This run uses the ASAP7 PDK with modified .lib files. The gates' delay, capacitance and power values were changed, so the results differ from those of the original ASAP7. The other PDK files (.lef, .gds, wire RC) are unchanged.

$ cat src/rtl/axi4_clint_slave_if.sv
// -----------------------------------------------------------------------------
// axi4_clint_slave_if
//
// AXI4 bundle between the interconnect M00 port and the CLINT responder.
// Member names follow the flattened io_in_* port names with the io_in_
// prefix replaced by the interface instance name.
//
// Parameters:
//   ID_W  AXI ID width.
//
// Signal groups:
//   aw_*  write address (valid/ready, id, addr, len, size, burst)
//   w_*   write data    (valid/ready, data, strb, last)
//   b_*   write resp    (valid/ready, id, resp)
//   ar_*  read address  (valid/ready, id, addr, len, size, burst)
//   r_*   read data     (valid/ready, id, data, resp, last)
//
// Modports:
//   slave   the CLINT side (responder)
//   master  the initiator side (CPU / testbench)
// -----------------------------------------------------------------------------
interface axi4_clint_slave_if #(
  parameter int ID_W = 4
);
  logic            aw_valid;
  logic            aw_ready;
  logic [ID_W-1:0] aw_bits_id;
  logic [63:0]     aw_bits_addr;
  logic [7:0]      aw_bits_len;
  logic [2:0]      aw_bits_size;
  logic [1:0]      aw_bits_burst;

  logic            w_valid;
  logic            w_ready;
  logic [63:0]     w_bits_data;
  logic [7:0]      w_bits_strb;
  logic            w_bits_last;

  logic            b_valid;
  logic            b_ready;
  logic [ID_W-1:0] b_bits_id;
  logic [1:0]      b_bits_resp;

  logic            ar_valid;
  logic            ar_ready;
  logic [ID_W-1:0] ar_bits_id;
  logic [63:0]     ar_bits_addr;
  logic [7:0]      ar_bits_len;
  logic [2:0]      ar_bits_size;
  logic [1:0]      ar_bits_burst;

  logic            r_valid;
  logic            r_ready;
  logic [ID_W-1:0] r_bits_id;
  logic [63:0]     r_bits_data;
  logic [1:0]      r_bits_resp;
  logic            r_bits_last;

  modport slave (
    input  aw_valid, aw_bits_id, aw_bits_addr, aw_bits_len, aw_bits_size, aw_bits_burst,
    output aw_ready,
    input  w_valid, w_bits_data, w_bits_strb, w_bits_last,
    output w_ready,
    output b_valid, b_bits_id, b_bits_resp,
    input  b_ready,
    input  ar_valid, ar_bits_id, ar_bits_addr, ar_bits_len, ar_bits_size, ar_bits_burst,
    output ar_ready,
    output r_valid, r_bits_id, r_bits_data, r_bits_resp, r_bits_last,
    input  r_ready
  );

  modport master (
    output aw_valid, aw_bits_id, aw_bits_addr, aw_bits_len, aw_bits_size, aw_bits_burst,
    input  aw_ready,
    output w_valid, w_bits_data, w_bits_strb, w_bits_last,
    input  w_ready,
    input  b_valid, b_bits_id, b_bits_resp,
    output b_ready,
    output ar_valid, ar_bits_id, ar_bits_addr, ar_bits_len, ar_bits_size, ar_bits_burst,
    input  ar_ready,
    input  r_valid, r_bits_id, r_bits_data, r_bits_resp, r_bits_last,
    output r_ready
  );
endinterface

$ cat src/rtl/axi4_clint_slave.sv
// -----------------------------------------------------------------------------
// axi4_clint_slave
//
// Core-local interruptor (CLINT) behind a 64-bit AXI4 responder. Holds msip,
// mtimecmp and a free-running mtime, serves read/write bursts against them
// and drives the machine timer / software interrupt lines.
//
// Register map (addr[15:0], addr[2:0] ignored):
//   0x0000 msip (bit 0), 0x4000 mtimecmp, 0xBFF8 mtime; anything else SLVERR.
//
// Ports:
//   clock    single clock, rising edge
//   reset    synchronous, active-high
//   io_in    AXI4 slave modport (aw/w/b/ar/r channels)
//   io_mtip  machine timer interrupt pending (registered mtime >= mtimecmp)
//   io_msip  machine software interrupt pending (msip bit 0)
//
// Build option:
//   CLINT_PRESCALER_EN  when defined, mtime advances once every TICK_DIV
//                       cycles; otherwise every cycle and TICK_DIV is unused.
// -----------------------------------------------------------------------------
module axi4_clint_slave #(
  parameter int ID_W     = 4,
  parameter int TICK_DIV = 100
) (
  input  logic                    clock,
  input  logic                    reset,
  axi4_clint_slave_if.slave       io_in,
  output logic                    io_mtip,
  output logic                    io_msip
);

  // Register offsets as 8-byte word indices (addr[15:3]).
  localparam logic [12:0] IDX_MSIP     = 13'h0000;
  localparam logic [12:0] IDX_MTIMECMP = 13'h0800;
  localparam logic [12:0] IDX_MTIME    = 13'h17FF;

  localparam logic [1:0] BURST_FIXED = 2'b00;
  localparam logic [1:0] RESP_OKAY   = 2'b00;
  localparam logic [1:0] RESP_SLVERR = 2'b10;

  typedef enum logic [1:0] {W_IDLE, W_DATA, W_RESP} w_state_e;
  typedef enum logic       {R_IDLE, R_DATA}         r_state_e;

  w_state_e        w_state_q, w_state_d;
  r_state_e        r_state_q, r_state_d;

  logic [ID_W-1:0] w_id_q;
  logic [12:0]     w_idx_q;
  logic [1:0]      w_burst_q;
  logic            w_err_q;

  logic [ID_W-1:0] r_id_q;
  logic [12:0]     r_idx_q;
  logic [1:0]      r_burst_q;
  logic [7:0]      r_len_q;
  logic [7:0]      r_beat_q;
  logic [63:0]     r_data_q;
  logic [1:0]      r_resp_q;

  logic [63:0]     mtime_q;
  logic [63:0]     mtimecmp_q;
  logic            msip_q;
  logic            mtip_q;

  logic aw_ready, w_ready, b_valid, ar_ready, r_valid, r_last;
  logic aw_fire, w_fire, ar_fire, r_fire;

  // Only the low word-index bits matter; everything else is tied off here.
  logic unused_ok;
  assign unused_ok = ^{io_in.aw_bits_addr[63:16], io_in.aw_bits_addr[2:0],
                       io_in.ar_bits_addr[63:16], io_in.ar_bits_addr[2:0],
                       io_in.aw_bits_len, io_in.aw_bits_size, io_in.ar_bits_size};

  function automatic logic [12:0] next_idx(input logic [12:0] idx, input logic [1:0] burst);
    return (burst == BURST_FIXED) ? idx : idx + 13'd1;
  endfunction

  // ---------------------------------------------------------------------------
  // Write FSM
  // ---------------------------------------------------------------------------
  always_ff @(posedge clock) begin
    if (reset) w_state_q <= W_IDLE;
    else       w_state_q <= w_state_d;
  end

  always_comb begin
    w_state_d = w_state_q;
    aw_ready  = 1'b0;
    w_ready   = 1'b0;
    b_valid   = 1'b0;
    case (w_state_q)
      W_IDLE: begin
        aw_ready = 1'b1;
        if (io_in.aw_valid) w_state_d = W_DATA;
      end
      W_DATA: begin
        w_ready = 1'b1;
        if (io_in.w_valid && io_in.w_bits_last) w_state_d = W_RESP;
      end
      W_RESP: begin
        b_valid = 1'b1;
        if (io_in.b_ready) w_state_d = W_IDLE;
      end
      default: w_state_d = W_IDLE;
    endcase
    // Handshake outputs are forced low while reset is held.
    if (reset) begin
      aw_ready = 1'b0;
      w_ready  = 1'b0;
      b_valid  = 1'b0;
    end
  end

  // ---------------------------------------------------------------------------
  // Read FSM
  // ---------------------------------------------------------------------------
  always_ff @(posedge clock) begin
    if (reset) r_state_q <= R_IDLE;
    else       r_state_q <= r_state_d;
  end

  always_comb begin
    r_state_d = r_state_q;
    ar_ready  = 1'b0;
    r_valid   = 1'b0;
    case (r_state_q)
      R_IDLE: begin
        ar_ready = 1'b1;
        if (io_in.ar_valid) r_state_d = R_DATA;
      end
      R_DATA: begin
        r_valid = 1'b1;
        if (io_in.r_ready && (r_beat_q == r_len_q)) r_state_d = R_IDLE;
      end
      default: r_state_d = R_IDLE;
    endcase
    if (reset) begin
      ar_ready = 1'b0;
      r_valid  = 1'b0;
    end
  end

  assign r_last  = r_valid && (r_beat_q == r_len_q);
  assign aw_fire = aw_ready && io_in.aw_valid;
  assign w_fire  = w_ready  && io_in.w_valid;
  assign ar_fire = ar_ready && io_in.ar_valid;
  assign r_fire  = r_valid  && io_in.r_ready;

  // ---------------------------------------------------------------------------
  // Read decode: the beat being loaded is either the AR address (first beat)
  // or the successor of the current beat. Sampling happens on the edge that
  // presents the beat, so a same-cycle write is not yet visible.
  // ---------------------------------------------------------------------------
  logic [12:0] rd_idx;
  logic [63:0] rd_data;
  logic [1:0]  rd_resp;

  always_comb begin
    rd_idx  = (r_state_q == R_IDLE) ? io_in.ar_bits_addr[15:3] : next_idx(r_idx_q, r_burst_q);
    rd_data = 64'd0;
    rd_resp = RESP_OKAY;
    case (rd_idx)
      IDX_MSIP:     rd_data = {63'd0, msip_q};
      IDX_MTIMECMP: rd_data = mtimecmp_q;
      IDX_MTIME:    rd_data = mtime_q;
      default:      rd_resp = RESP_SLVERR;
    endcase
  end

  // ---------------------------------------------------------------------------
  // Write decode and byte-lane merge
  // ---------------------------------------------------------------------------
  logic [63:0] wmask;
  logic        wr_msip, wr_mtimecmp, wr_mtime, wr_unmapped;

  for (genvar gi = 0; gi < 8; gi++) begin : g_wmask
    assign wmask[gi*8 +: 8] = {8{io_in.w_bits_strb[gi]}};
  end

  assign wr_msip     = w_fire && (w_idx_q == IDX_MSIP);
  assign wr_mtimecmp = w_fire && (w_idx_q == IDX_MTIMECMP);
  assign wr_mtime    = w_fire && (w_idx_q == IDX_MTIME);
  assign wr_unmapped = w_fire && !(wr_msip || wr_mtimecmp || wr_mtime);

  logic [63:0] mtimecmp_merged, mtime_merged;
  assign mtimecmp_merged = (mtimecmp_q & ~wmask) | (io_in.w_bits_data & wmask);
  assign mtime_merged    = (mtime_q    & ~wmask) | (io_in.w_bits_data & wmask);

  // ---------------------------------------------------------------------------
  // Channel datapath
  // ---------------------------------------------------------------------------
  always_ff @(posedge clock) begin
    if (reset) begin
      w_id_q    <= '0;
      w_idx_q   <= '0;
      w_burst_q <= '0;
      w_err_q   <= 1'b0;
      r_id_q    <= '0;
      r_idx_q   <= '0;
      r_burst_q <= '0;
      r_len_q   <= '0;
      r_beat_q  <= '0;
      r_data_q  <= '0;
      r_resp_q  <= RESP_OKAY;
    end else begin
      if (aw_fire) begin
        w_id_q    <= io_in.aw_bits_id;
        w_idx_q   <= io_in.aw_bits_addr[15:3];
        w_burst_q <= io_in.aw_bits_burst;
        w_err_q   <= 1'b0;
      end
      if (w_fire) begin
        w_idx_q <= next_idx(w_idx_q, w_burst_q);
        // Sticky: one unmapped beat makes the whole burst SLVERR.
        if (wr_unmapped) w_err_q <= 1'b1;
      end
      if (ar_fire) begin
        r_id_q    <= io_in.ar_bits_id;
        r_idx_q   <= rd_idx;
        r_burst_q <= io_in.ar_bits_burst;
        r_len_q   <= io_in.ar_bits_len;
        r_beat_q  <= 8'd0;
        r_data_q  <= rd_data;
        r_resp_q  <= rd_resp;
      end else if (r_fire && !r_last) begin
        r_idx_q  <= rd_idx;
        r_beat_q <= r_beat_q + 8'd1;
        r_data_q <= rd_data;
        r_resp_q <= rd_resp;
      end
    end
  end

  // ---------------------------------------------------------------------------
  // CLINT registers
  // ---------------------------------------------------------------------------
  always_ff @(posedge clock) begin
    if (reset) begin
      mtimecmp_q <= '1;
      msip_q     <= 1'b0;
      mtip_q     <= 1'b0;
    end else begin
      mtip_q <= (mtime_q >= mtimecmp_q);
      if (wr_mtimecmp) mtimecmp_q <= mtimecmp_merged;
      if (wr_msip && io_in.w_bits_strb[0]) msip_q <= io_in.w_bits_data[0];
    end
  end

`ifdef CLINT_PRESCALER_EN
  logic [31:0] presc_q;

  always_ff @(posedge clock) begin
    if (reset) begin
      mtime_q <= '0;
      presc_q <= '0;
    end else if (wr_mtime) begin
      // A software write restarts the tick period as well.
      mtime_q <= mtime_merged;
      presc_q <= '0;
    end else if (presc_q == 32'(TICK_DIV - 1)) begin
      mtime_q <= mtime_q + 64'd1;
      presc_q <= '0;
    end else begin
      presc_q <= presc_q + 32'd1;
    end
  end
`else
  localparam int unused_tick_div = TICK_DIV;

  always_ff @(posedge clock) begin
    if (reset)         mtime_q <= '0;
    else if (wr_mtime) mtime_q <= mtime_merged;   // write beats the increment
    else               mtime_q <= mtime_q + 64'd1;
  end
`endif

  // ---------------------------------------------------------------------------
  // Outputs; payloads read as zero whenever their valid is low.
  // ---------------------------------------------------------------------------
  assign io_in.aw_ready    = aw_ready;
  assign io_in.w_ready     = w_ready;
  assign io_in.b_valid     = b_valid;
  assign io_in.b_bits_id   = w_id_q;
  assign io_in.b_bits_resp = (b_valid && w_err_q) ? RESP_SLVERR : RESP_OKAY;
  assign io_in.ar_ready    = ar_ready;
  assign io_in.r_valid     = r_valid;
  assign io_in.r_bits_id   = r_id_q;
  assign io_in.r_bits_data = r_valid ? r_data_q : 64'd0;
  assign io_in.r_bits_resp = r_valid ? r_resp_q : RESP_OKAY;
  assign io_in.r_bits_last = r_last;

  assign io_mtip = mtip_q && !reset;
  assign io_msip = msip_q && !reset;

endmodule

$ cat src/flat_wrapper.sv
// flat-port wrapper written by rule: the top's interface ports become plain ports
module axi4_clint_slave_flat 
#(
  parameter int ID_W     = 4,
  parameter int TICK_DIV = 100
)
  (clock, reset, io_mtip, io_msip, io_in_aw_valid, io_in_aw_bits_id, io_in_aw_bits_addr, io_in_aw_bits_len, io_in_aw_bits_size, io_in_aw_bits_burst, io_in_aw_ready, io_in_w_valid, io_in_w_bits_data, io_in_w_bits_strb, io_in_w_bits_last, io_in_w_ready, io_in_b_valid, io_in_b_bits_id, io_in_b_bits_resp, io_in_b_ready, io_in_ar_valid, io_in_ar_bits_id, io_in_ar_bits_addr, io_in_ar_bits_len, io_in_ar_bits_size, io_in_ar_bits_burst, io_in_ar_ready, io_in_r_valid, io_in_r_bits_id, io_in_r_bits_data, io_in_r_bits_resp, io_in_r_bits_last, io_in_r_ready);
  axi4_clint_slave_if #(.ID_W(ID_W)) io_in_i ();
  input  logic clock;
  input  logic reset;
  output logic io_mtip;
  output logic io_msip;
  input wire logic [$bits(io_in_i.aw_valid)-1:0] io_in_aw_valid;
  input wire logic [$bits(io_in_i.aw_bits_id)-1:0] io_in_aw_bits_id;
  input wire logic [$bits(io_in_i.aw_bits_addr)-1:0] io_in_aw_bits_addr;
  input wire logic [$bits(io_in_i.aw_bits_len)-1:0] io_in_aw_bits_len;
  input wire logic [$bits(io_in_i.aw_bits_size)-1:0] io_in_aw_bits_size;
  input wire logic [$bits(io_in_i.aw_bits_burst)-1:0] io_in_aw_bits_burst;
  output wire logic [$bits(io_in_i.aw_ready)-1:0] io_in_aw_ready;
  input wire logic [$bits(io_in_i.w_valid)-1:0] io_in_w_valid;
  input wire logic [$bits(io_in_i.w_bits_data)-1:0] io_in_w_bits_data;
  input wire logic [$bits(io_in_i.w_bits_strb)-1:0] io_in_w_bits_strb;
  input wire logic [$bits(io_in_i.w_bits_last)-1:0] io_in_w_bits_last;
  output wire logic [$bits(io_in_i.w_ready)-1:0] io_in_w_ready;
  output wire logic [$bits(io_in_i.b_valid)-1:0] io_in_b_valid;
  output wire logic [$bits(io_in_i.b_bits_id)-1:0] io_in_b_bits_id;
  output wire logic [$bits(io_in_i.b_bits_resp)-1:0] io_in_b_bits_resp;
  input wire logic [$bits(io_in_i.b_ready)-1:0] io_in_b_ready;
  input wire logic [$bits(io_in_i.ar_valid)-1:0] io_in_ar_valid;
  input wire logic [$bits(io_in_i.ar_bits_id)-1:0] io_in_ar_bits_id;
  input wire logic [$bits(io_in_i.ar_bits_addr)-1:0] io_in_ar_bits_addr;
  input wire logic [$bits(io_in_i.ar_bits_len)-1:0] io_in_ar_bits_len;
  input wire logic [$bits(io_in_i.ar_bits_size)-1:0] io_in_ar_bits_size;
  input wire logic [$bits(io_in_i.ar_bits_burst)-1:0] io_in_ar_bits_burst;
  output wire logic [$bits(io_in_i.ar_ready)-1:0] io_in_ar_ready;
  output wire logic [$bits(io_in_i.r_valid)-1:0] io_in_r_valid;
  output wire logic [$bits(io_in_i.r_bits_id)-1:0] io_in_r_bits_id;
  output wire logic [$bits(io_in_i.r_bits_data)-1:0] io_in_r_bits_data;
  output wire logic [$bits(io_in_i.r_bits_resp)-1:0] io_in_r_bits_resp;
  output wire logic [$bits(io_in_i.r_bits_last)-1:0] io_in_r_bits_last;
  input wire logic [$bits(io_in_i.r_ready)-1:0] io_in_r_ready;
  assign io_in_i.aw_valid = io_in_aw_valid;
  assign io_in_i.aw_bits_id = io_in_aw_bits_id;
  assign io_in_i.aw_bits_addr = io_in_aw_bits_addr;
  assign io_in_i.aw_bits_len = io_in_aw_bits_len;
  assign io_in_i.aw_bits_size = io_in_aw_bits_size;
  assign io_in_i.aw_bits_burst = io_in_aw_bits_burst;
  assign io_in_aw_ready = io_in_i.aw_ready;
  assign io_in_i.w_valid = io_in_w_valid;
  assign io_in_i.w_bits_data = io_in_w_bits_data;
  assign io_in_i.w_bits_strb = io_in_w_bits_strb;
  assign io_in_i.w_bits_last = io_in_w_bits_last;
  assign io_in_w_ready = io_in_i.w_ready;
  assign io_in_b_valid = io_in_i.b_valid;
  assign io_in_b_bits_id = io_in_i.b_bits_id;
  assign io_in_b_bits_resp = io_in_i.b_bits_resp;
  assign io_in_i.b_ready = io_in_b_ready;
  assign io_in_i.ar_valid = io_in_ar_valid;
  assign io_in_i.ar_bits_id = io_in_ar_bits_id;
  assign io_in_i.ar_bits_addr = io_in_ar_bits_addr;
  assign io_in_i.ar_bits_len = io_in_ar_bits_len;
  assign io_in_i.ar_bits_size = io_in_ar_bits_size;
  assign io_in_i.ar_bits_burst = io_in_ar_bits_burst;
  assign io_in_ar_ready = io_in_i.ar_ready;
  assign io_in_r_valid = io_in_i.r_valid;
  assign io_in_r_bits_id = io_in_i.r_bits_id;
  assign io_in_r_bits_data = io_in_i.r_bits_data;
  assign io_in_r_bits_resp = io_in_i.r_bits_resp;
  assign io_in_r_bits_last = io_in_i.r_bits_last;
  assign io_in_i.r_ready = io_in_r_ready;
  axi4_clint_slave #(.ID_W(ID_W), .TICK_DIV(TICK_DIV)) u_core (.clock(clock), .reset(reset), .io_in(io_in_i), .io_mtip(io_mtip), .io_msip(io_msip));
endmodule
$ cat config.mk
export PLATFORM = asap7
export DESIGN_NAME = axi4_clint_slave_flat
export DESIGN_NICKNAME = d
export VERILOG_FILES = /design/src/rtl/axi4_clint_slave_if.sv /design/src/rtl/axi4_clint_slave.sv /design/src/flat_wrapper.sv
export SDC_FILE = /design/constraint.sdc
export NUM_CORES = 1
export LEC_CHECK = 0
export BUFFER_PORTS_ARGS = -buffer_cell BUFx4_ASAP7_75t_R
export CAP_MARGIN = 20
export CORE_ASPECT_RATIO = 0.6
export CORE_UTILIZATION = 30
export CORNER = TC
export CTS_CLUSTER_DIAMETER = 50
export DETAILED_ROUTE_END_ITERATION = 10
export PLACE_DENSITY_LB_ADDON = 0.3
export SETUP_SLACK_MARGIN = 40.0
export SLEW_MARGIN = 10
export SYNTH_ARGS = -nofsm -noshare
export SYNTH_HDL_FRONTEND = slang
export SYNTH_SLANG_ARGS = --single-unit
export TC_NLDM_LIB_FILES = /design/modified/asap7sc7p5t_AO_RVT_TT_nldm_211120.lib /design/modified/asap7sc7p5t_INVBUF_RVT_TT_nldm_220122.lib /design/modified/asap7sc7p5t_OA_RVT_TT_nldm_211120.lib /design/modified/asap7sc7p5t_SIMPLE_RVT_TT_nldm_211120.lib /design/modified/asap7sc7p5t_SEQ_RVT_TT_nldm_220123.lib
$ cat constraint.sdc
# times in ps, capacitances in fF
create_clock -name clock -period 1330 [get_ports clock]
set_input_delay 133 -clock clock [delete_from_list [all_inputs] [get_ports clock]]
set_output_delay 133 -clock clock [all_outputs]
set_load 0.5 [all_outputs]
$ cat asap7_excerpts/config.mk
# Some lines of asap7/config.mk
# A value set with ?= is a default, which the design's own settings replace.
export DONT_USE_CELLS          = *x1p*_ASAP7* *xp*_ASAP7*
export DONT_USE_CELLS          += SDF* ICG*
export PLACE_DENSITY ?= 0.60
export MIN_ROUTING_LAYER       ?= M2
export MIN_CLK_ROUTING_LAYER   ?= M4
export MAX_ROUTING_LAYER       ?= M7
$ cat asap7_excerpts/tech.lef
# Some lines of asap7/lef/asap7_tech_1x_201209.lef
LAYER M2
  TYPE ROUTING ;
  DIRECTION HORIZONTAL ;
  WIDTH 0.018 ;
  PITCH 0.045 0.036 ;
END M2
LAYER M3
  TYPE ROUTING ;
  DIRECTION VERTICAL ;
  PITCH 0.036 ;
  WIDTH 0.018 ;
END M3
LAYER M4
  TYPE ROUTING ;
  DIRECTION HORIZONTAL ;
  PITCH 0.048 ;
  WIDTH 0.024 ;
END M4
LAYER M5
  TYPE ROUTING ;
  DIRECTION VERTICAL ;
  PITCH 0.048 ;
  WIDTH 0.024 ;
END M5
LAYER M6
  TYPE ROUTING ;
  DIRECTION HORIZONTAL ;
  PITCH 0.064 ;
  WIDTH 0.032 ;
END M6
LAYER M7
  TYPE ROUTING ;
  DIRECTION VERTICAL ;
  PITCH 0.064 ;
  WIDTH 0.032 ;
  TYPE ROUTING ;
  DIRECTION VERTICAL ;
END M7
# Some lines of asap7/lef/asap7sc7p5t_28_R_1x_220121a.lef
SITE asap7sc7p5t
  CLASS CORE ;
  SIZE 0.054 BY 0.270 ;
END asap7sc7p5t
$ cat asap7_excerpts/setRC.tcl
# Some lines of asap7/setRC.tcl
# kohm/um and fF/um, for estimates until the routed wires are extracted.
set_layer_rc -layer M2 -resistance 4.62311E-02 -capacitance 1.84542E-01
set_layer_rc -layer M3 -resistance 3.63251E-02 -capacitance 1.53955E-01
set_layer_rc -layer M4 -resistance 2.03083E-02 -capacitance 1.89434E-01
set_layer_rc -layer M5 -resistance 1.93005E-02 -capacitance 1.71593E-01
set_layer_rc -layer M6 -resistance 1.18619E-02 -capacitance 1.76146E-01
set_layer_rc -layer M7 -resistance 1.25311E-02 -capacitance 1.47030E-01
set_wire_rc -signal -resistance 3.23151E-02 -capacitance 1.73323E-01
set_wire_rc -clock -resistance 5.13971E-02 -capacitance 1.44549E-01
$ cat asap7_excerpts/modified/cells.lib
/* Modified .lib (not the original ASAP7 values) */
/* An excerpt, not the whole library; the values are the modified ones that the flow read. It holds,
   for a selection of cell families, the type with the most instances after synthesis of the first
   run. Some cells of the worst setup path after synthesis of the first run are included. Some of
   that path's arcs have their delay table, with only the index points near the path's slews and
   loads. Further tables are examples, with their first few index points only. Units and nominal
   conditions, the same in each file, are given once. Everything else is left out. */
/* /design/modified/asap7sc7p5t_AO_RVT_TT_nldm_211120.lib (modified) */
library (asap7sc7p5t_AO_RVT_TT_nldm_211120) {
  delay_model : table_lookup;
  capacitive_load_unit (1,ff);
  leakage_power_unit : "1pW";
  time_unit : "1ps";
  voltage_unit : "1V";
  nom_voltage : 0.7;
  lu_table_template (delay_template_7x7_x1) {
    variable_1 : input_net_transition;
    variable_2 : total_output_net_capacitance;
  }
  power_lut_template (power_template_7x7_x1) {
    variable_1 : input_transition_time;
    variable_2 : total_output_net_capacitance;
  }
  cell (AO21x1_ASAP7_75t_R) {
    area : 0.08748;
    leakage_power () {
      value : 192.919;
    }
    pin (Y) {
      direction : output;
      function : "(A1 * A2) + (B)";
      internal_power () {
        related_pin : "B";
        when : "(!A1 * !A2)";
        rise_power (power_template_7x7_x1) {
          index_1 ("5, 10, 20");
          index_2 ("0.72, 1.44");
          values ( \
            "0.102083, 0.106177", \
            "0.0978811, 0.101744", \
            "0.0937644, 0.0970203" \
          );
        }
      }
    }
    pin (A1) {
      direction : input;
      capacitance : 0.422579;
    }
    pin (A2) {
      direction : input;
      capacitance : 0.433215;
    }
    pin (B) {
      direction : input;
      capacitance : 0.43376;
    }
  }
  cell (AOI21x1_ASAP7_75t_R) {
    area : 0.11664;
    pin (Y) {
      direction : output;
      function : "(!A1 * !B) + (!A2 * !B)";
      timing () {
        related_pin : "A1";
        timing_sense : negative_unate;
        timing_type : combinational;
        cell_rise (delay_template_7x7_x1) {
          index_1 ("10, 20");
          index_2 ("0.36, 0.72");
          values ( \
            "7.10947, 8.25202", \
            "8.51422, 9.88965" \
          );
        }
      }
    }
    pin (A1) {
      direction : input;
      capacitance : 0.845515;
    }
    pin (A2) {
      direction : input;
      capacitance : 0.7321;
    }
    pin (B) {
      direction : input;
      capacitance : 0.862121;
    }
  }
}
/* /design/modified/asap7sc7p5t_INVBUF_RVT_TT_nldm_220122.lib (modified) */
library (asap7sc7p5t_INVBUF_RVT_TT_nldm_211120) {
  lu_table_template (delay_template_7x7_x1) {
    variable_1 : input_net_transition;
    variable_2 : total_output_net_capacitance;
  }
  power_lut_template (power_template_7x7_x1) {
    variable_1 : input_transition_time;
    variable_2 : total_output_net_capacitance;
  }
  cell (BUFx2_ASAP7_75t_R) {
    area : 0.0729;
    leakage_power () {
      value : 129.605;
    }
    pin (Y) {
      direction : output;
      function : "A";
      timing () {
        related_pin : "A";
        timing_sense : positive_unate;
        timing_type : combinational;
        cell_rise (delay_template_7x7_x1) {
          index_1 ("10, 20, 40");
          index_2 ("2.88, 5.76, 11.52, 23.04");
          values ( \
            "24.4456, 31.219, 43.8772, 68.99", \
            "28.0665, 34.6886, 47.3439, 72.5086", \
            "34.144, 40.8352, 53.5446, 78.6447" \
          );
        }
      }
      internal_power () {
        related_pin : "A";
        rise_power (power_template_7x7_x1) {
          index_1 ("5, 10, 20");
          index_2 ("1.44, 2.88");
          values ( \
            "0.182483, 0.191209", \
            "0.178655, 0.186657", \
            "0.170689, 0.175797" \
          );
        }
      }
    }
    pin (A) {
      direction : input;
      capacitance : 0.45948;
    }
  }
  cell (INVx1_ASAP7_75t_R) {
    area : 0.04374;
    leakage_power () {
      value : 98.7365;
    }
    pin (Y) {
      direction : output;
      function : "!A";
      timing () {
        related_pin : "A";
        timing_sense : negative_unate;
        timing_type : combinational;
        cell_rise (delay_template_7x7_x1) {
          index_1 ("10, 20, 40");
          index_2 ("1.44, 2.88, 5.76, 11.52");
          values ( \
            "10.5705, 15.7547, 26.1516, 46.8118", \
            "13.8944, 19.2598, 29.5363, 50.088", \
            "18.8357, 25.6949, 36.3653, 56.8868" \
          );
        }
      }
    }
    pin (A) {
      direction : input;
      capacitance : 0.43395;
    }
  }
}
/* /design/modified/asap7sc7p5t_OA_RVT_TT_nldm_211120.lib (modified) */
library (asap7sc7p5t_OA_RVT_TT_nldm_211120) {
  lu_table_template (delay_template_7x7_x1) {
    variable_1 : input_net_transition;
    variable_2 : total_output_net_capacitance;
  }
  cell (OA21x2_ASAP7_75t_R) {
    area : 0.10206;
    leakage_power () {
      value : 216.943;
    }
    pin (Y) {
      direction : output;
      function : "(A1 * B) + (A2 * B)";
      timing () {
        related_pin : "A1";
        timing_sense : positive_unate;
        timing_type : combinational;
        cell_rise (delay_template_7x7_x1) {
          index_1 ("5, 10");
          index_2 ("1.44, 2.88");
          values ( \
            "25.4522, 29.9024", \
            "27.2874, 31.7345" \
          );
        }
      }
    }
    pin (A1) {
      direction : input;
      capacitance : 0.371638;
    }
    pin (A2) {
      direction : input;
      capacitance : 0.391877;
    }
    pin (B) {
      direction : input;
      capacitance : 0.383678;
    }
  }
}
/* /design/modified/asap7sc7p5t_SIMPLE_RVT_TT_nldm_211120.lib (modified) */
library (asap7sc7p5t_SIMPLE_RVT_TT_nldm_211120) {
  lu_table_template (delay_template_7x7_x1) {
    variable_1 : input_net_transition;
    variable_2 : total_output_net_capacitance;
  }
  cell (AND2x2_ASAP7_75t_R) {
    area : 0.08748;
    leakage_power () {
      value : 155.777;
    }
    pin (Y) {
      direction : output;
      function : "(A * B)";
    }
    pin (A) {
      direction : input;
      capacitance : 0.41566;
    }
    pin (B) {
      direction : input;
      capacitance : 0.452637;
    }
  }
  cell (AND5x1_ASAP7_75t_R) {
    area : 0.11664;
    pin (Y) {
      direction : output;
      function : "(A * B * C * D * E)";
      timing () {
        related_pin : "C";
        timing_sense : positive_unate;
        timing_type : combinational;
        cell_rise (delay_template_7x7_x1) {
          index_1 ("40, 80, 160");
          index_2 ("5.76, 11.52");
          values ( \
            "74.8942, 101.75", \
            "82.0149, 109.068", \
            "92.3523, 119.656" \
          );
        }
      }
    }
    pin (A) {
      direction : input;
      capacitance : 0.44329;
    }
    pin (B) {
      direction : input;
      capacitance : 0.402189;
    }
    pin (C) {
      direction : input;
      capacitance : 0.401391;
    }
    pin (D) {
      direction : input;
      capacitance : 0.402629;
    }
    pin (E) {
      direction : input;
      capacitance : 0.434321;
    }
  }
  cell (MAJx2_ASAP7_75t_R) {
    area : 0.13122;
    leakage_power () {
      value : 190.742;
    }
    pin (Y) {
      direction : output;
      function : "(A * B) + (A * C) + (B * C)";
      timing () {
        related_pin : "A";
        timing_sense : positive_unate;
        timing_type : combinational;
        cell_rise (delay_template_7x7_x1) {
          index_1 ("5, 10, 20");
          index_2 ("1.44, 2.88");
          values ( \
            "17.4452, 20.5408", \
            "18.6327, 21.7222", \
            "21.2367, 24.3141" \
          );
        }
      }
    }
    pin (A) {
      direction : input;
      capacitance : 0.484071;
    }
    pin (B) {
      direction : input;
      capacitance : 0.913445;
    }
    pin (C) {
      direction : input;
      capacitance : 0.776798;
    }
  }
  cell (NAND2x1_ASAP7_75t_R) {
    area : 0.08748;
    leakage_power () {
      value : 158.75;
    }
    pin (Y) {
      direction : output;
      function : "(!A) + (!B)";
      timing () {
        related_pin : "A";
        timing_sense : negative_unate;
        timing_type : combinational;
        cell_rise (delay_template_7x7_x1) {
          index_1 ("5, 10");
          index_2 ("0.72, 1.44");
          values ( \
            "13.0751, 16.81", \
            "15.2365, 19.094" \
          );
        }
      }
    }
    pin (A) {
      direction : input;
      capacitance : 0.81195;
    }
    pin (B) {
      direction : input;
      capacitance : 0.812071;
    }
  }
  cell (NOR2x1_ASAP7_75t_R) {
    area : 0.08748;
    leakage_power () {
      value : 152.637;
    }
    pin (Y) {
      direction : output;
      function : "(!A * !B)";
      timing () {
        related_pin : "A";
        timing_sense : negative_unate;
        timing_type : combinational;
        cell_fall (delay_template_7x7_x1) {
          index_1 ("20, 40");
          index_2 ("1.44, 2.88");
          values ( \
            "12.4844, 16.1859", \
            "16.7123, 21.3294" \
          );
        }
      }
    }
    pin (A) {
      direction : input;
      capacitance : 0.690938;
    }
    pin (B) {
      direction : input;
      capacitance : 0.701854;
    }
  }
  cell (OR2x2_ASAP7_75t_R) {
    area : 0.08748;
    leakage_power () {
      value : 267.331;
    }
    pin (Y) {
      direction : output;
      function : "(A) + (B)";
    }
    pin (A) {
      direction : input;
      capacitance : 0.435777;
    }
    pin (B) {
      direction : input;
      capacitance : 0.447857;
    }
  }
  cell (OR3x1_ASAP7_75t_R) {
    area : 0.08748;
    pin (Y) {
      direction : output;
      function : "(A) + (B) + (C)";
      timing () {
        related_pin : "C";
        timing_sense : positive_unate;
        timing_type : combinational;
        cell_fall (delay_template_7x7_x1) {
          index_1 ("10, 20");
          index_2 ("0.72, 1.44, 2.88");
          values ( \
            "31.6907, 35.6112, 42.0969", \
            "33.9671, 37.8822, 44.3411" \
          );
        }
      }
    }
    pin (A) {
      direction : input;
      capacitance : 0.508698;
    }
    pin (B) {
      direction : input;
      capacitance : 0.475633;
    }
    pin (C) {
      direction : input;
      capacitance : 0.475879;
    }
  }
  cell (TIELOx1_ASAP7_75t_R) {
    area : 0.04374;
    leakage_power () {
      value : 1.88737;
    }
    pin (L) {
      direction : output;
      function : "0";
    }
  }
  cell (XNOR2x2_ASAP7_75t_R) {
    area : 0.16038;
    leakage_power () {
      value : 371.363;
    }
    pin (Y) {
      direction : output;
      function : "(A * B) + (!A * !B)";
      timing () {
        related_pin : "A";
        timing_sense : positive_unate;
        timing_type : combinational;
        when : "B";
        cell_rise (delay_template_7x7_x1) {
          index_1 ("5, 10");
          index_2 ("1.44, 2.88, 5.76");
          values ( \
            "19.6628, 22.9812, 28.6799", \
            "20.6995, 24.0175, 29.7173" \
          );
        }
      }
    }
    pin (A) {
      direction : input;
      capacitance : 0.671132;
    }
    pin (B) {
      direction : input;
      capacitance : 0.64884;
    }
  }
}
/* /design/modified/asap7sc7p5t_SEQ_RVT_TT_nldm_220123.lib (modified) */
library (asap7sc7p5t_SEQ_RVT_TT_nldm_220123) {
  lu_table_template (delay_template_7x7) {
    variable_1 : input_net_transition;
    variable_2 : total_output_net_capacitance;
  }
  power_lut_template (passive_power_template_7x1) {
    variable_1 : input_transition_time;
  }
  cell (DFFHQNx1_ASAP7_75t_R) {
    area : 0.2916;
    leakage_power () {
      value : 291.766;
    }
    pin (QN) {
      direction : output;
      function : "IQN";
      timing () {
        related_pin : "CLK";
        timing_sense : non_unate;
        timing_type : rising_edge;
        cell_rise (delay_template_7x7) {
          index_1 ("5, 10, 20");
          index_2 ("0.72, 1.44");
          values ( \
            "39.8528, 43.9947", \
            "41.3196, 45.4662", \
            "44.0892, 48.237" \
          );
        }
      }
    }
    pin (CLK) {
      direction : input;
      capacitance : 0.360799;
      internal_power () {
        when : "(!D * !QN)";
        fall_power (passive_power_template_7x1) {
          index_1 ("5, 10");
          values ( \
            "0.361517, 0.359355" \
          );
        }
      }
    }
    pin (D) {
      direction : input;
      capacitance : 0.424705;
    }
    ff (IQN,IQNN) {
      clocked_on : "CLK";
      next_state : "!D";
    }
  }
}
Results with the modified .lib:
Use of the excerpt's cells after synthesis of the first run
- cells by type (library cell ; count ; area (um^2)):
    DFFHQNx1 ; 253 ; 73.775
    BUFx2 ; 250 ; 18.225
    AO21x1 ; 197 ; 17.234
    INVx1 ; 178 ; 7.786
    NAND2x1 ; 120 ; 10.498
    NOR2x1 ; 115 ; 10.060
    OR2x2 ; 90 ; 7.873
    AOI21x1 ; 86 ; 10.031
    OA21x2 ; 76 ; 7.757
    OR3x1 ; 68 ; 5.949
    AND2x2 ; 54 ; 4.724
    XNOR2x2 ; 28 ; 4.491
    MAJx2 ; 17 ; 2.231
    AND5x1 ; 9 ; 1.050
    TIELOx1 ; 1 ; 0.044
    types not in the excerpt (24) ; 405 ; 51.599
    all cells ; 1947 ; 233.324

Cell delays on the worst setup path before layout of the first run
No wires, ideal clock.
- kind: input to register
- arrival at the input port: 133.0 ps
- arcs (library cell ; pins ; edge in and out ; input transition (ps) ; load capacitance (fF) ; cell delay (ps) ; arrival at the output (ps)):
    BUFx2 ; A->Y ; fall->fall ; 0.0 ; 4.94 ; 25.9 ; 158.9
    INVx1 ; A->Y ; fall->rise ; 23.1 ; 4.52 ; 26.1 ; 185.1
    AND4x1 ; C->Y ; rise->rise ; 39.4 ; 3.38 ; 55.3 ; 240.4
    AND5x1 ; C->Y ; rise->rise ; 42.7 ; 1.37 ; 54.9 ; 295.3
    BUFx2 ; A->Y ; rise->rise ; 25.6 ; 5.30 ; 35.3 ; 330.7
    BUFx2 ; A->Y ; rise->rise ; 29.9 ; 4.49 ; 34.8 ; 365.5
    BUFx2 ; A->Y ; rise->rise ; 26.2 ; 6.11 ; 37.4 ; 402.8
    NOR2x1 ; A->Y ; rise->fall ; 33.6 ; 1.69 ; 16.1 ; 418.9
    OR3x1 ; C->Y ; fall->fall ; 16.9 ; 0.85 ; 33.9 ; 452.9
    AOI21x1 ; A1->Y ; fall->rise ; 14.3 ; 0.42 ; 7.9 ; 460.8
- data arrival time: 460.8 ps
- data required time: 1312.5 ps
- path slack: 851.7 ps

Results with the modified .lib:
==> impl_metrics.yaml, run 1 <==
pwr:
  leakage_uw: 0.328
  powerDensity_nw_per_um2: 1560
  p_switching_uw: 110
  p_clk_share_pct: 43.8
  combPwrFrac_pct: 15.3
  p_int_uw: 278
  seqPwrFrac_pct: 40.9
  vdd_ir_drop_max_mv: 0.854
  p_total_uw: 388
  p_sw_share_pct: 28.2
worst_setup_path:
  path_buf_inv: 2
  critPathTopFamily: "simple AND/OR/NAND/NOR gates"
  critPathMaxFanout: 44
  startpoint_type: "flip-flop"
  cp_slowest_cell: "DFFHQNx1"
  worstPathCellList: "INVx1, OA211x2, AO221x1, OR5x1, OR5x1, OR3x1, BUFx3, OA22x2, AOI21x1"
  critPathMostFrequentCell: "OR5x1"
  crit_type: "flip-flop to flip-flop"
  cp.required_ps: 1406
  crit_path_end_kind: "flip-flop"
  critPathMaxStageDelay_ps: 123
  cp.arrival_ps: 776
finish:
  drive_gt1_share_pct: 33.1
  final_common_cell: "DFFHQNx1"
  final_cell_mix: "DFFHQNx1, BUFx4, AO21x1, INVx1, NAND2x1"
  nets: 2171
  utilization_pct: 32.4
  antennaDiodeCount: 0
  syn_to_final_growth_pct: 6.68
  layout.cells.non_filler: 2137
die:
  io_pins: 326
  start_util_pct: 30.4
  die_w_um: 38.0
  die_area_um2: 897
  rows: 79
  die_height_um: 23.6
  placeableCoreArea_um2: 767
grt:
  grt_pass1_wl_um: 9010
  grt-ovfl-total: 0
  grtUsageTotal_pct: 7.83
  grt_max_degree: 88
  grt_pass1_vias: 15770
clocking:
  cts_buffer_depth: 3
  tritoncts: "done"
  cts_setup_buffers: 0
  numCtsBuffers: 17
  cts_hold_buf: 0
  post_cts_resized: 0
  ctsHtreeMaxLevel: 1
  root_buffer: "BUFx8"
  cts_sinks: 253
  clock_latency_ps: 93
  path_clk_slew_ps: 18
timing:
  hold_viol: 0
  max_freq_mhz: 1430
  period_needed_ps: 700
  setup_tns_ps: 0
  slew_headroom_pct: 32.1
  period_share_pct: 52.6
  maxSlewViolCount: 0
  finalClockSkew_ps: 8.48
  setup_viol: 0
  rsz0062_at_grt: "false"
  tightest_slew_ps: 217
  setup_slack_ps: 630
placement:
  hpwl_um: 4370
  place_congestion: 0.566
  pre_cts_ws_ps: 612
  placedCellCount: 2108
  portBuffers: 207
route:
  drt-initial-drc-count: 434
  ant_nets: 0
  avgViaCountPerCell: 8.19
  vias: 17500
  wire_per_inst_um: 2.83
  drc_errors: 0
  dr.pass1.iters: 4
  drt_wl_total_um: 6050
yosys:
  yosysWarnings: 1
  synth.distinct_cells: 39
  syn_area_um2: 233
  syn_avg_cell_area_um2: 0.120
  syn_inst: 1947
  yosys_register_bits: 253
  yosysSeqAreaShare_pct: 31.6
hold_path:
  hp-class: "flip-flop to flip-flop"
status:
  outcome: "finished clean"
run:
  cap_violations: 0
synth_stat cells (all sizes together):
| master | instances | area (um^2) |
|---|---|---|
| XOR2 | 7 | 1.12 |
| AO222 | 2 | 0.350 |
| OR4 | 44 | 4.49 |
| AO211 | 2 | 0.467 |
| AND3 | 31 | 2.71 |
| AO21 | 197 | 17.2 |
| OA211 | 57 | 6.65 |
| NOR2 | 115 | 10.1 |
| OAI21 | 20 | 2.33 |
| OA221 | 1 | 0.233 |
| BUF | 257 | 19.2 |
| OAI22 | 10 | 1.46 |
| AOI221 | 4 | 0.816 |
| NAND2 | 120 | 10.5 |
| INV | 178 | 7.79 |
| AO221 | 14 | 2.04 |
| XNOR2 | 28 | 4.49 |
| OR2 | 90 | 7.87 |
| TIELO | 1 | 0.0437 |
| NAND3 | 2 | 0.321 |
| OA21 | 76 | 7.76 |
| OR3 | 68 | 5.95 |
| AOI21 | 86 | 10.0 |
| AOI22 | 12 | 1.75 |
| OA31 | 2 | 0.437 |
| OR5 | 22 | 2.57 |
| AOI211 | 11 | 1.92 |
| OA222 | 2 | 0.350 |
| AND5 | 9 | 1.05 |
| OA22 | 58 | 8.46 |
| AND4 | 11 | 1.12 |
| AO32 | 41 | 4.78 |
| DFFHQN | 253 | 73.8 |
| AO22 | 33 | 4.33 |
| AND2 | 54 | 4.72 |
| MAJ | 17 | 2.23 |
| NOR3 | 12 | 1.92 |
metrics by stage:
step / hold slack [ps] / area [um^2]
floorplan: 43.7 / 233
global placement: 45.8 / 242
finish: 47.3 / 249
global route: 49.4 / 249
detailed placement: 47.1 / 242
CTS: 47.1 / 249
worst paths after layout:
kind / start / to / slack, ps / cells past startpoint
min: u_core.r_resp_q[1]$_SDFFE_PP0P_ / u_core.r_resp_q[1]$_SDFFE_PP0P_ / 47 / 1
max reg2reg: u_core.r_state_q$_SDFF_PP0_ / u_core.r_data_q[60]$_SDFFE_PP0P_ / 630 / 9
min reg2reg: u_core.r_resp_q[1]$_SDFFE_PP0P_ / u_core.r_resp_q[1]$_SDFFE_PP0P_ / 47 / 1
max: u_core.r_state_q$_SDFF_PP0_ / u_core.r_data_q[60]$_SDFFE_PP0P_ / 630 / 9
sequential cells by signal, indices dropped and copies added (netlist names):
| name | cells |
|---|---|
| u_core.r_resp_q | 1 |
| u_core.mtimecmp_q | 64 |
| u_core.w_idx_q | 13 |
| u_core.io_in.r_bits_id | 4 |
| u_core.r_burst_q | 2 |
| u_core.io_in.b_bits_id | 4 |
| u_core.w_err_q | 1 |
| u_core.msip_q | 1 |
| u_core.w_burst_q | 2 |
| u_core.r_len_q | 8 |
| u_core.r_state_q | 1 |
| u_core.mtime_q | 64 |
| u_core.w_state_q | 2 |
| u_core.r_idx_q | 13 |
| u_core.r_beat_q | 8 |
| u_core.mtip_q | 1 |
| u_core.r_data_q | 64 |
area by class of cell:
cell class                 count  area [um^2]
timing repair buffer         219         22.3
tap                          198         5.77
tie                            2       0.0875
multi-input combinational   1258          133
clock inverter                 8        0.904
inverter                     178         7.80
sequential                   253         73.8
fill                        3532          518
clock buffer                  21         5.74
cells by family after synthesis:
kind of cell | after synthesis | synth area share (%)
AOI/OAI and AO/OA | 628 | 30.6
adders and majority gates | 17 | 0.956
DFF | 253 | 31.6
and+or+nand+nor | 578 | 22.8
other | 1 | 0.0187
buffers and inverters | 435 | 11.6
xor gates and xnor gates | 35 | 2.41
routing by layer:
layer,wire length [um],track usage [%]
M7,0,0
M6,0,0
M5,194,1.47
M4,518,2.14
M3,2530,13.8
M2,2800,21.1
power groups by stage:
stage	Sequential, uW	Combinational (uW)	Clock [uW]
final	159	59.4	170
after global routing	159	63.2	180
after CTS	159	59.9	173
after detailed placement	163	59.6	0
after global placement	163	59.3	0
after floorplan	161	45.0	0
Note: power is estimated with default switching activity, not from simulation.
==> run 2, diff against run 1 <==
Settings changed: ABC_AREA from default to 1.
Clock period 1330 ps to 670 ps, I/O delays scaled along.
Results with the modified .lib:
==> run 2 against run 1 <==
  * Design area rose by 18%
  * Core utilization rose by 0.79 points
  * Die area rose by 14%
  * Register-to-register slack got worse by 400 ps
  * Clock power rose by 95%
  * Sequential power rose by 99%
  * Largest power group unchanged
  * Power rose by 110%
  * Combinational power rose to 2.5 times the previous value
  * Via count rose by 11%
  * Worst setup slack got worse by 450 ps
  * Critical path type is now flip-flop to output pin
==> impl_metrics.yaml, run 2 <==
status:
  outcome: "finished clean"
yosys:
  async_flop_share_pct: 0
  synth.distinct_cells: 36
  yosysWarnings: 1
  syn_inst: 2358
  synth_area_leader_cell: "DFFHQNx1"
  yosysSeqAreaShare_pct: 27.5
  syn_area_um2: 268
  synthTopCellsByArea: "DFFHQNx1, AOI21x1, NOR2x1"
  synth_common_cells: "INVx1, NOR2x1, AOI21x1"
  yosys_register_bits: 253
  synthFlopType: "DFFHQNx1"
  syn_avg_cell_area_um2: 0.114
  yosysMostFrequentCell: "INVx1"
  synth_top_cell_area_share_pct: 27.5
clocking:
  cts_setup_buffers: 0
  ctsHtreeMaxLevel: 1
  tritoncts: "done"
  clock_latency_ps: 96
  numCtsBuffers: 17
  root_buffer: "BUFx8"
  cts_sinks: 253
  cts_buffer_depth: 3
  path_clk_slew_ps: 16
timing:
  period_needed_ps: 486
  tightest_slew_ps: 241
  setup_tns_ps: 0
  rsz0062_at_grt: "false"
  slew_headroom_pct: 24.8
  maxSlewViolCount: 0
  hold_viol: 0
  setup_viol: 0
  max_freq_mhz: 2060
  period_share_pct: 72.6
  finalClockSkew_ps: 10.0
finish:
  reg_top3: "u_core.mtime_q: 64 flops, u_core.mtimecmp_q: 64 flops, u_core.r_data_q: 64 flops"
  antennaDiodeCount: 0
  nets: 2730
  final_cell_mix: "INVx1, NOR2x1, AOI21x1, DFFHQNx1, BUFx4"
  final_common_cell: "INVx1"
  syn_to_final_growth_pct: 9.65
  drive_gt1_share_pct: 20.2
  finalInstanceArea_um2: 294
worst_setup_path:
  critPathMostFrequentCell: "NOR2x1"
  startpoint_type: "flip-flop"
  crit_path_end_kind: "output pin"
  critPathMaxFanout: 31
  cp.depth: 5
  path_buf_inv: 3
  rrSetupSlack_ps: 225
  cp_slowest_cell: "DFFHQNx1"
  cp.arrival_ps: 419
  cp.required_ps: 603
  r2r_start: "u_core.w_idx_q[0]$_SDFFE_PP0P_"
  crit_type: "flip-flop to output pin"
  critPathTopFamily: "buffers and inverters"
  r2r_cells: 13
  critPathMaxStageDelay_ps: 109
  worstPathCellList: "NOR2x1, INVx2, BUFx6f, NOR2x1, BUFx4"
  rr_endpoint: "u_core.mtime_q[10]$_SDFF_PP0_"
route:
  drt_wl_total_um: 6580
  routed-wl-m4_um: 474
  ant_nets: 0
  vias: 19400
  dr.pass1.iters: 4
  drc_errors: 0
  m2_length_um: 2990
  wire_per_inst_um: 2.43
  wl_m3_um: 2850
  drt-initial-drc-count: 273
  avgViaCountPerCell: 7.16
pwr:
  vdd_ir_drop_max_mv: 1.85
  p_sw_share_pct: 30.5
  p_switching_uw: 243
  p_clk_share_pct: 41.6
  powerDensity_nw_per_um2: 2720
  p_total_uw: 798
  seqPwrFrac_pct: 39.7
  p_int_uw: 554
  combPwrFrac_pct: 18.7
  leakage_uw: 0.378
hold_path:
  whs_path_depth: 3
  min_to: "u_core.mtimecmp_q[59]$_SDFFE_PP1P_"
  holdCritStartpoint: "io_in_w_bits_data[59]"
  hp-class: "input pin to flip-flop"
die:
  start_util_pct: 30.3
  io_pins: 326
  rows: 85
  placeableCoreArea_um2: 884
  die_w_um: 40.6
  die_height_um: 25.1
  die_area_um2: 1020
grt:
  grt_pass1_wl_um: 9970
  grt_max_degree: 87
  grt-ovfl-total: 0
  grt_pass1_vias: 18076
  grtUsageTotal_pct: 7.61
placement:
  hpwl_um: 4950
  portBuffers: 207
  place_congestion: 0.570
  post_dp_cell_area_um2: 284
run:
  cap_violations: 0
## run 2: layout make-up
class | instances | area (um^2)
inverters | 512 | 22.5
flip-flops and latches | 253 | 73.8
clock buffers | 20 | 5.54
well taps | 213 | 6.21
repair buffers | 259 | 25.8
tie cells | 2 | 0.0875
fillers | 4191 | 590
multi-input cells | 1443 | 159
clock inverters | 8 | 0.846
## run 2: how the worst max path moves through the flow
stage | start | to | slack, ps
floorplan | reset | u_core.mtime_q[41]$_SDFF_PP0_ | 340
global placement | reset | u_core.mtimecmp_q[44]$_SDFFE_PP1P_ | 105
detailed placement | reset | u_core.mtimecmp_q[42]$_SDFFE_PP1P_ | 105
CTS | u_core.r_state_q$_SDFF_PP0_ | io_in_r_bits_data[13] | 176
global route | u_core.r_state_q$_SDFF_PP0_ | io_in_r_bits_data[13] | 153
finish | u_core.r_state_q$_SDFF_PP0_ | io_in_r_bits_data[13] | 184
## run 2: per-stage QoR
step | std cells | worst slack, ps | utilization, % | hold slack (ps)
2_1_floorplan | 2359 | 340 | - | 41.7
3_3_place_gp | 2644 | 105 | 32.2 | 43.1
3_5_place_dp | 2644 | 105 | 32.2 | 43.1
4_1_cts | 2707 | 176 | 33.2 | 0.347
5_1_grt | 2710 | 153 | 33.2 | 0.00777
6_report | 2710 | 184 | 33.2 | 5.26
## run 2: power by group through the flow
stage                     registers [uW]  logic (uW)  clock network, uW
after floorplan                      322         108                  0
after global placement               326         146                  0
after detailed placement             326         147                  0
after CTS                            317         151                339
after global routing                 317         160                354
final                                317         149                332
## run 2: cell families after synthesis
| family | after synthesis | share of synthesized area [%] |
|---|---|---|
| AO/OA/AOI/OAI | 651 | 29.4 |
| XOR/XNOR | 84 | 5.03 |
| adder cells (fa/ha/maj) | 20 | 0.980 |
| buffers and inverters | 661 | 13.1 |
| flip-flops | 253 | 27.5 |
| other | 1 | 0.0163 |
| AND/OR/NAND/NOR | 688 | 24.0 |
## run 2: worst min-delay path: cells and delay by family
family / cells / cell delay (ps)
AOI/OAI and AO/OA: 1 / 11
buffers and inverters: 2 / 31
## run 2: repair_timing
item,4_1_cts,5_1_grt
hold buffers,35,2
resized for setup,0,0
hold endpoints to repair,35,2
## run 2: per-layer routing
layer / global-route usage [%] / up-vias / share of wire (%)
M1: - / 7715 / -
M2: 19.7 / 10515 / 45
M3: 13.8 / 954 / 43
M4: 1.83 / 216 / 7.2
M5: 1.88 / 0 / 4.0
M6: 0 / 0 / 0
M7: 0 / - / 0
==> run 3, diff against run 2 <==
Clock period 670 ps to 500 ps, I/O delays scaled along.
Results with the modified .lib:
==> run 3 against run 2 <==
  * Sequential cell count stayed put
  * Die area stayed put
  * Via count is 2.9% higher
  * Clock skew is 0.42 ps higher
  * Worst setup slack worse by 110 ps
  * First-iteration DRC count is 0.73% higher
  * Cell count is 3.9% higher
  * Design area is 3.0% higher
  * Non-clock buffer count is 105 higher
  * Clock-buffer cell count is 1 higher
  * Critical path type unchanged
  * Largest power group unchanged
==> impl_metrics.yaml, run 3 (same netlist as run 2, synthesis figures left out) <==
die:
  die_area_um2: 1020
  placeableCoreArea_um2: 884
  die_height_um: 25.1
  start_util_pct: 30.3
  die_w_um: 40.6
  io_pins: 326
  rows: 85
finish:
  finalInstanceArea_um2: 302
  nets: 2835
  antennaDiodeCount: 0
  final_cell_mix: "INVx1, NOR2x1, AOI21x1, DFFHQNx1, BUFx4"
  reg_top3: "u_core.mtime_q: 64 flops, u_core.mtimecmp_q: 64 flops, u_core.r_data_q: 64 flops"
  drive_gt1_share_pct: 23.5
  fill_cells: 4277
  final_common_cell: "INVx1"
  syn_to_final_growth_pct: 12.9
clocking:
  cts_setup_buffers: 0
  clock_latency_ps: 96
  ctsHtreeMaxLevel: 1
  root_buffer: "BUFx8"
  path_clk_slew_ps: 22
  tritoncts: "done"
  cts_sinks: 253
  numCtsBuffers: 17
  cts_buffer_depth: 3
hold_path:
  hp-class: "input pin to flip-flop"
timing:
  hold_viol: 0
  worst_hold_slack_ps: 2.35
  period_share_pct: 85.1
  max_freq_mhz: 2350
  period_needed_ps: 425
  slew_headroom_pct: 41.6
  finalClockSkew_ps: 10.4
  setup_tns_ps: 0
  rsz0062_at_grt: "false"
  tightest_slew_ps: 187
  setup_viol: 0
  maxSlewViolCount: 0
grt:
  grt_use_m3_pct: 14.4
  grt_pass1_vias: 18470
  grtUsageTotal_pct: 7.75
  m4_usage_pct: 1.48
  grt_use_m2_pct: 20.2
  grt_max_degree: 96
  grt_pass1_wl_um: 10100
  grt_busiest_layer: "M2"
  grt-ovfl-total: 0
route:
  vias: 19967
  wl_m3_um: 2980
  drt_wl_total_um: 6740
  avgViaCountPerCell: 7.09
  dr.pass1.iters: 4
  drc_errors: 0
  drt-initial-drc-count: 275
  wire_per_inst_um: 2.39
  routed-wl-m4_um: 396
  m2_length_um: 3120
  ant_nets: 0
worst_setup_path:
  critPathMaxFanout: 27
  crit_type: "flip-flop to output pin"
  cp.required_ps: 450
  cp.arrival_ps: 375
  crit_path_end_kind: "output pin"
  startpoint_type: "flip-flop"
placement:
  place_congestion: 0.561
  post_dp_cell_area_um2: 286
  hpwl_um: 5080
  portBuffers: 207
pwr:
  powerDensity_nw_per_um2: 3660
  vdd_ir_drop_max_mv: 1.89
  p_total_uw: 1110
  leakage_uw: 0.388
run:
  cap_violations: 0
status:
  outcome: "finished clean"
run 3: metal layers:
| metal | part of all wire (%) | vias up |
|---|---|---|
| M1 | - | 7927 |
| M2 | 46 | 10981 |
| M3 | 44 | 873 |
| M4 | 5.9 | 186 |
| M5 | 3.6 | 0 |
| M6 | 0 | 0 |
| M7 | 0 | - |
run 3: area by class of cell:
class	instances	area, um^2	share of cell area (%)
Multi-Input combinational cell	1443	159	52.6
Tie cell	2	0.0875	0.0289
Clock buffer	21	5.83	1.93
Inverter	512	22.5	7.44
Sequential cell	253	73.8	24.4
Tap cell	213	6.21	2.05
Timing Repair Buffer	364	33.9	11.2
Clock inverter	8	1.20	0.395
run 3: repair_timing:
| action | in CTS | in global routing |
|---|---|---|
| resized for setup | 1 | 0 |
| endpoints found under the hold margin | 129 | 3 |
| hold buffers | 125 | 3 |
| endpoints found under the setup margin | 36 | 0 |
run 3: per-stage QoR:
step | util [%] | setup WS (ps) | std cells
finish | 34.2 | 74.6 | 2816
global route | 34.2 | 47.7 | 2816
CTS | 34.2 | 61.4 | 2812
detailed placement | 32.3 | 86.5 | 2658
global placement | 32.3 | 86.6 | 2658
floorplan | - | 187 | 2359
run 3: worst max-delay path, stage by stage, from the launching register on:
cell,delay (ps)
DFFHQNx2,87
NOR2x1,32
INVx2,41
BUFx3,57
NOR2x1,16
BUFx4,30
run 3: path summary, 6_finish.rpt:
check                                 startpoint                                  to  slack [ps]  depth (start not counted)
setup / recovery     u_core.r_state_q$_SDFF_PP0_                io_in_r_bits_data[4]          75                          5
hold / removal             io_in_w_bits_data[58]  u_core.mtimecmp_q[58]$_SDFFE_PP1P_           2                          4
setup reg to reg  u_core.w_idx_q[7]$_SDFFE_PP0P_  u_core.mtimecmp_q[44]$_SDFFE_PP1P_          95                          7
hold reg to reg   u_core.r_idx_q[5]$_SDFFE_PP0P_      u_core.r_idx_q[5]$_SDFFE_PP0P_          44                          1
run 3: where the power goes:
| part | internal (uW) | switching, uW | total [uW] | leakage, uW |
|---|---|---|---|---|
| Combinational | 102 | 114 | 216 | 0.307 |
| Sequential | 402 | 21.2 | 424 | 0.0705 |
| Clock | 264 | 202 | 466 | 0.0105 |
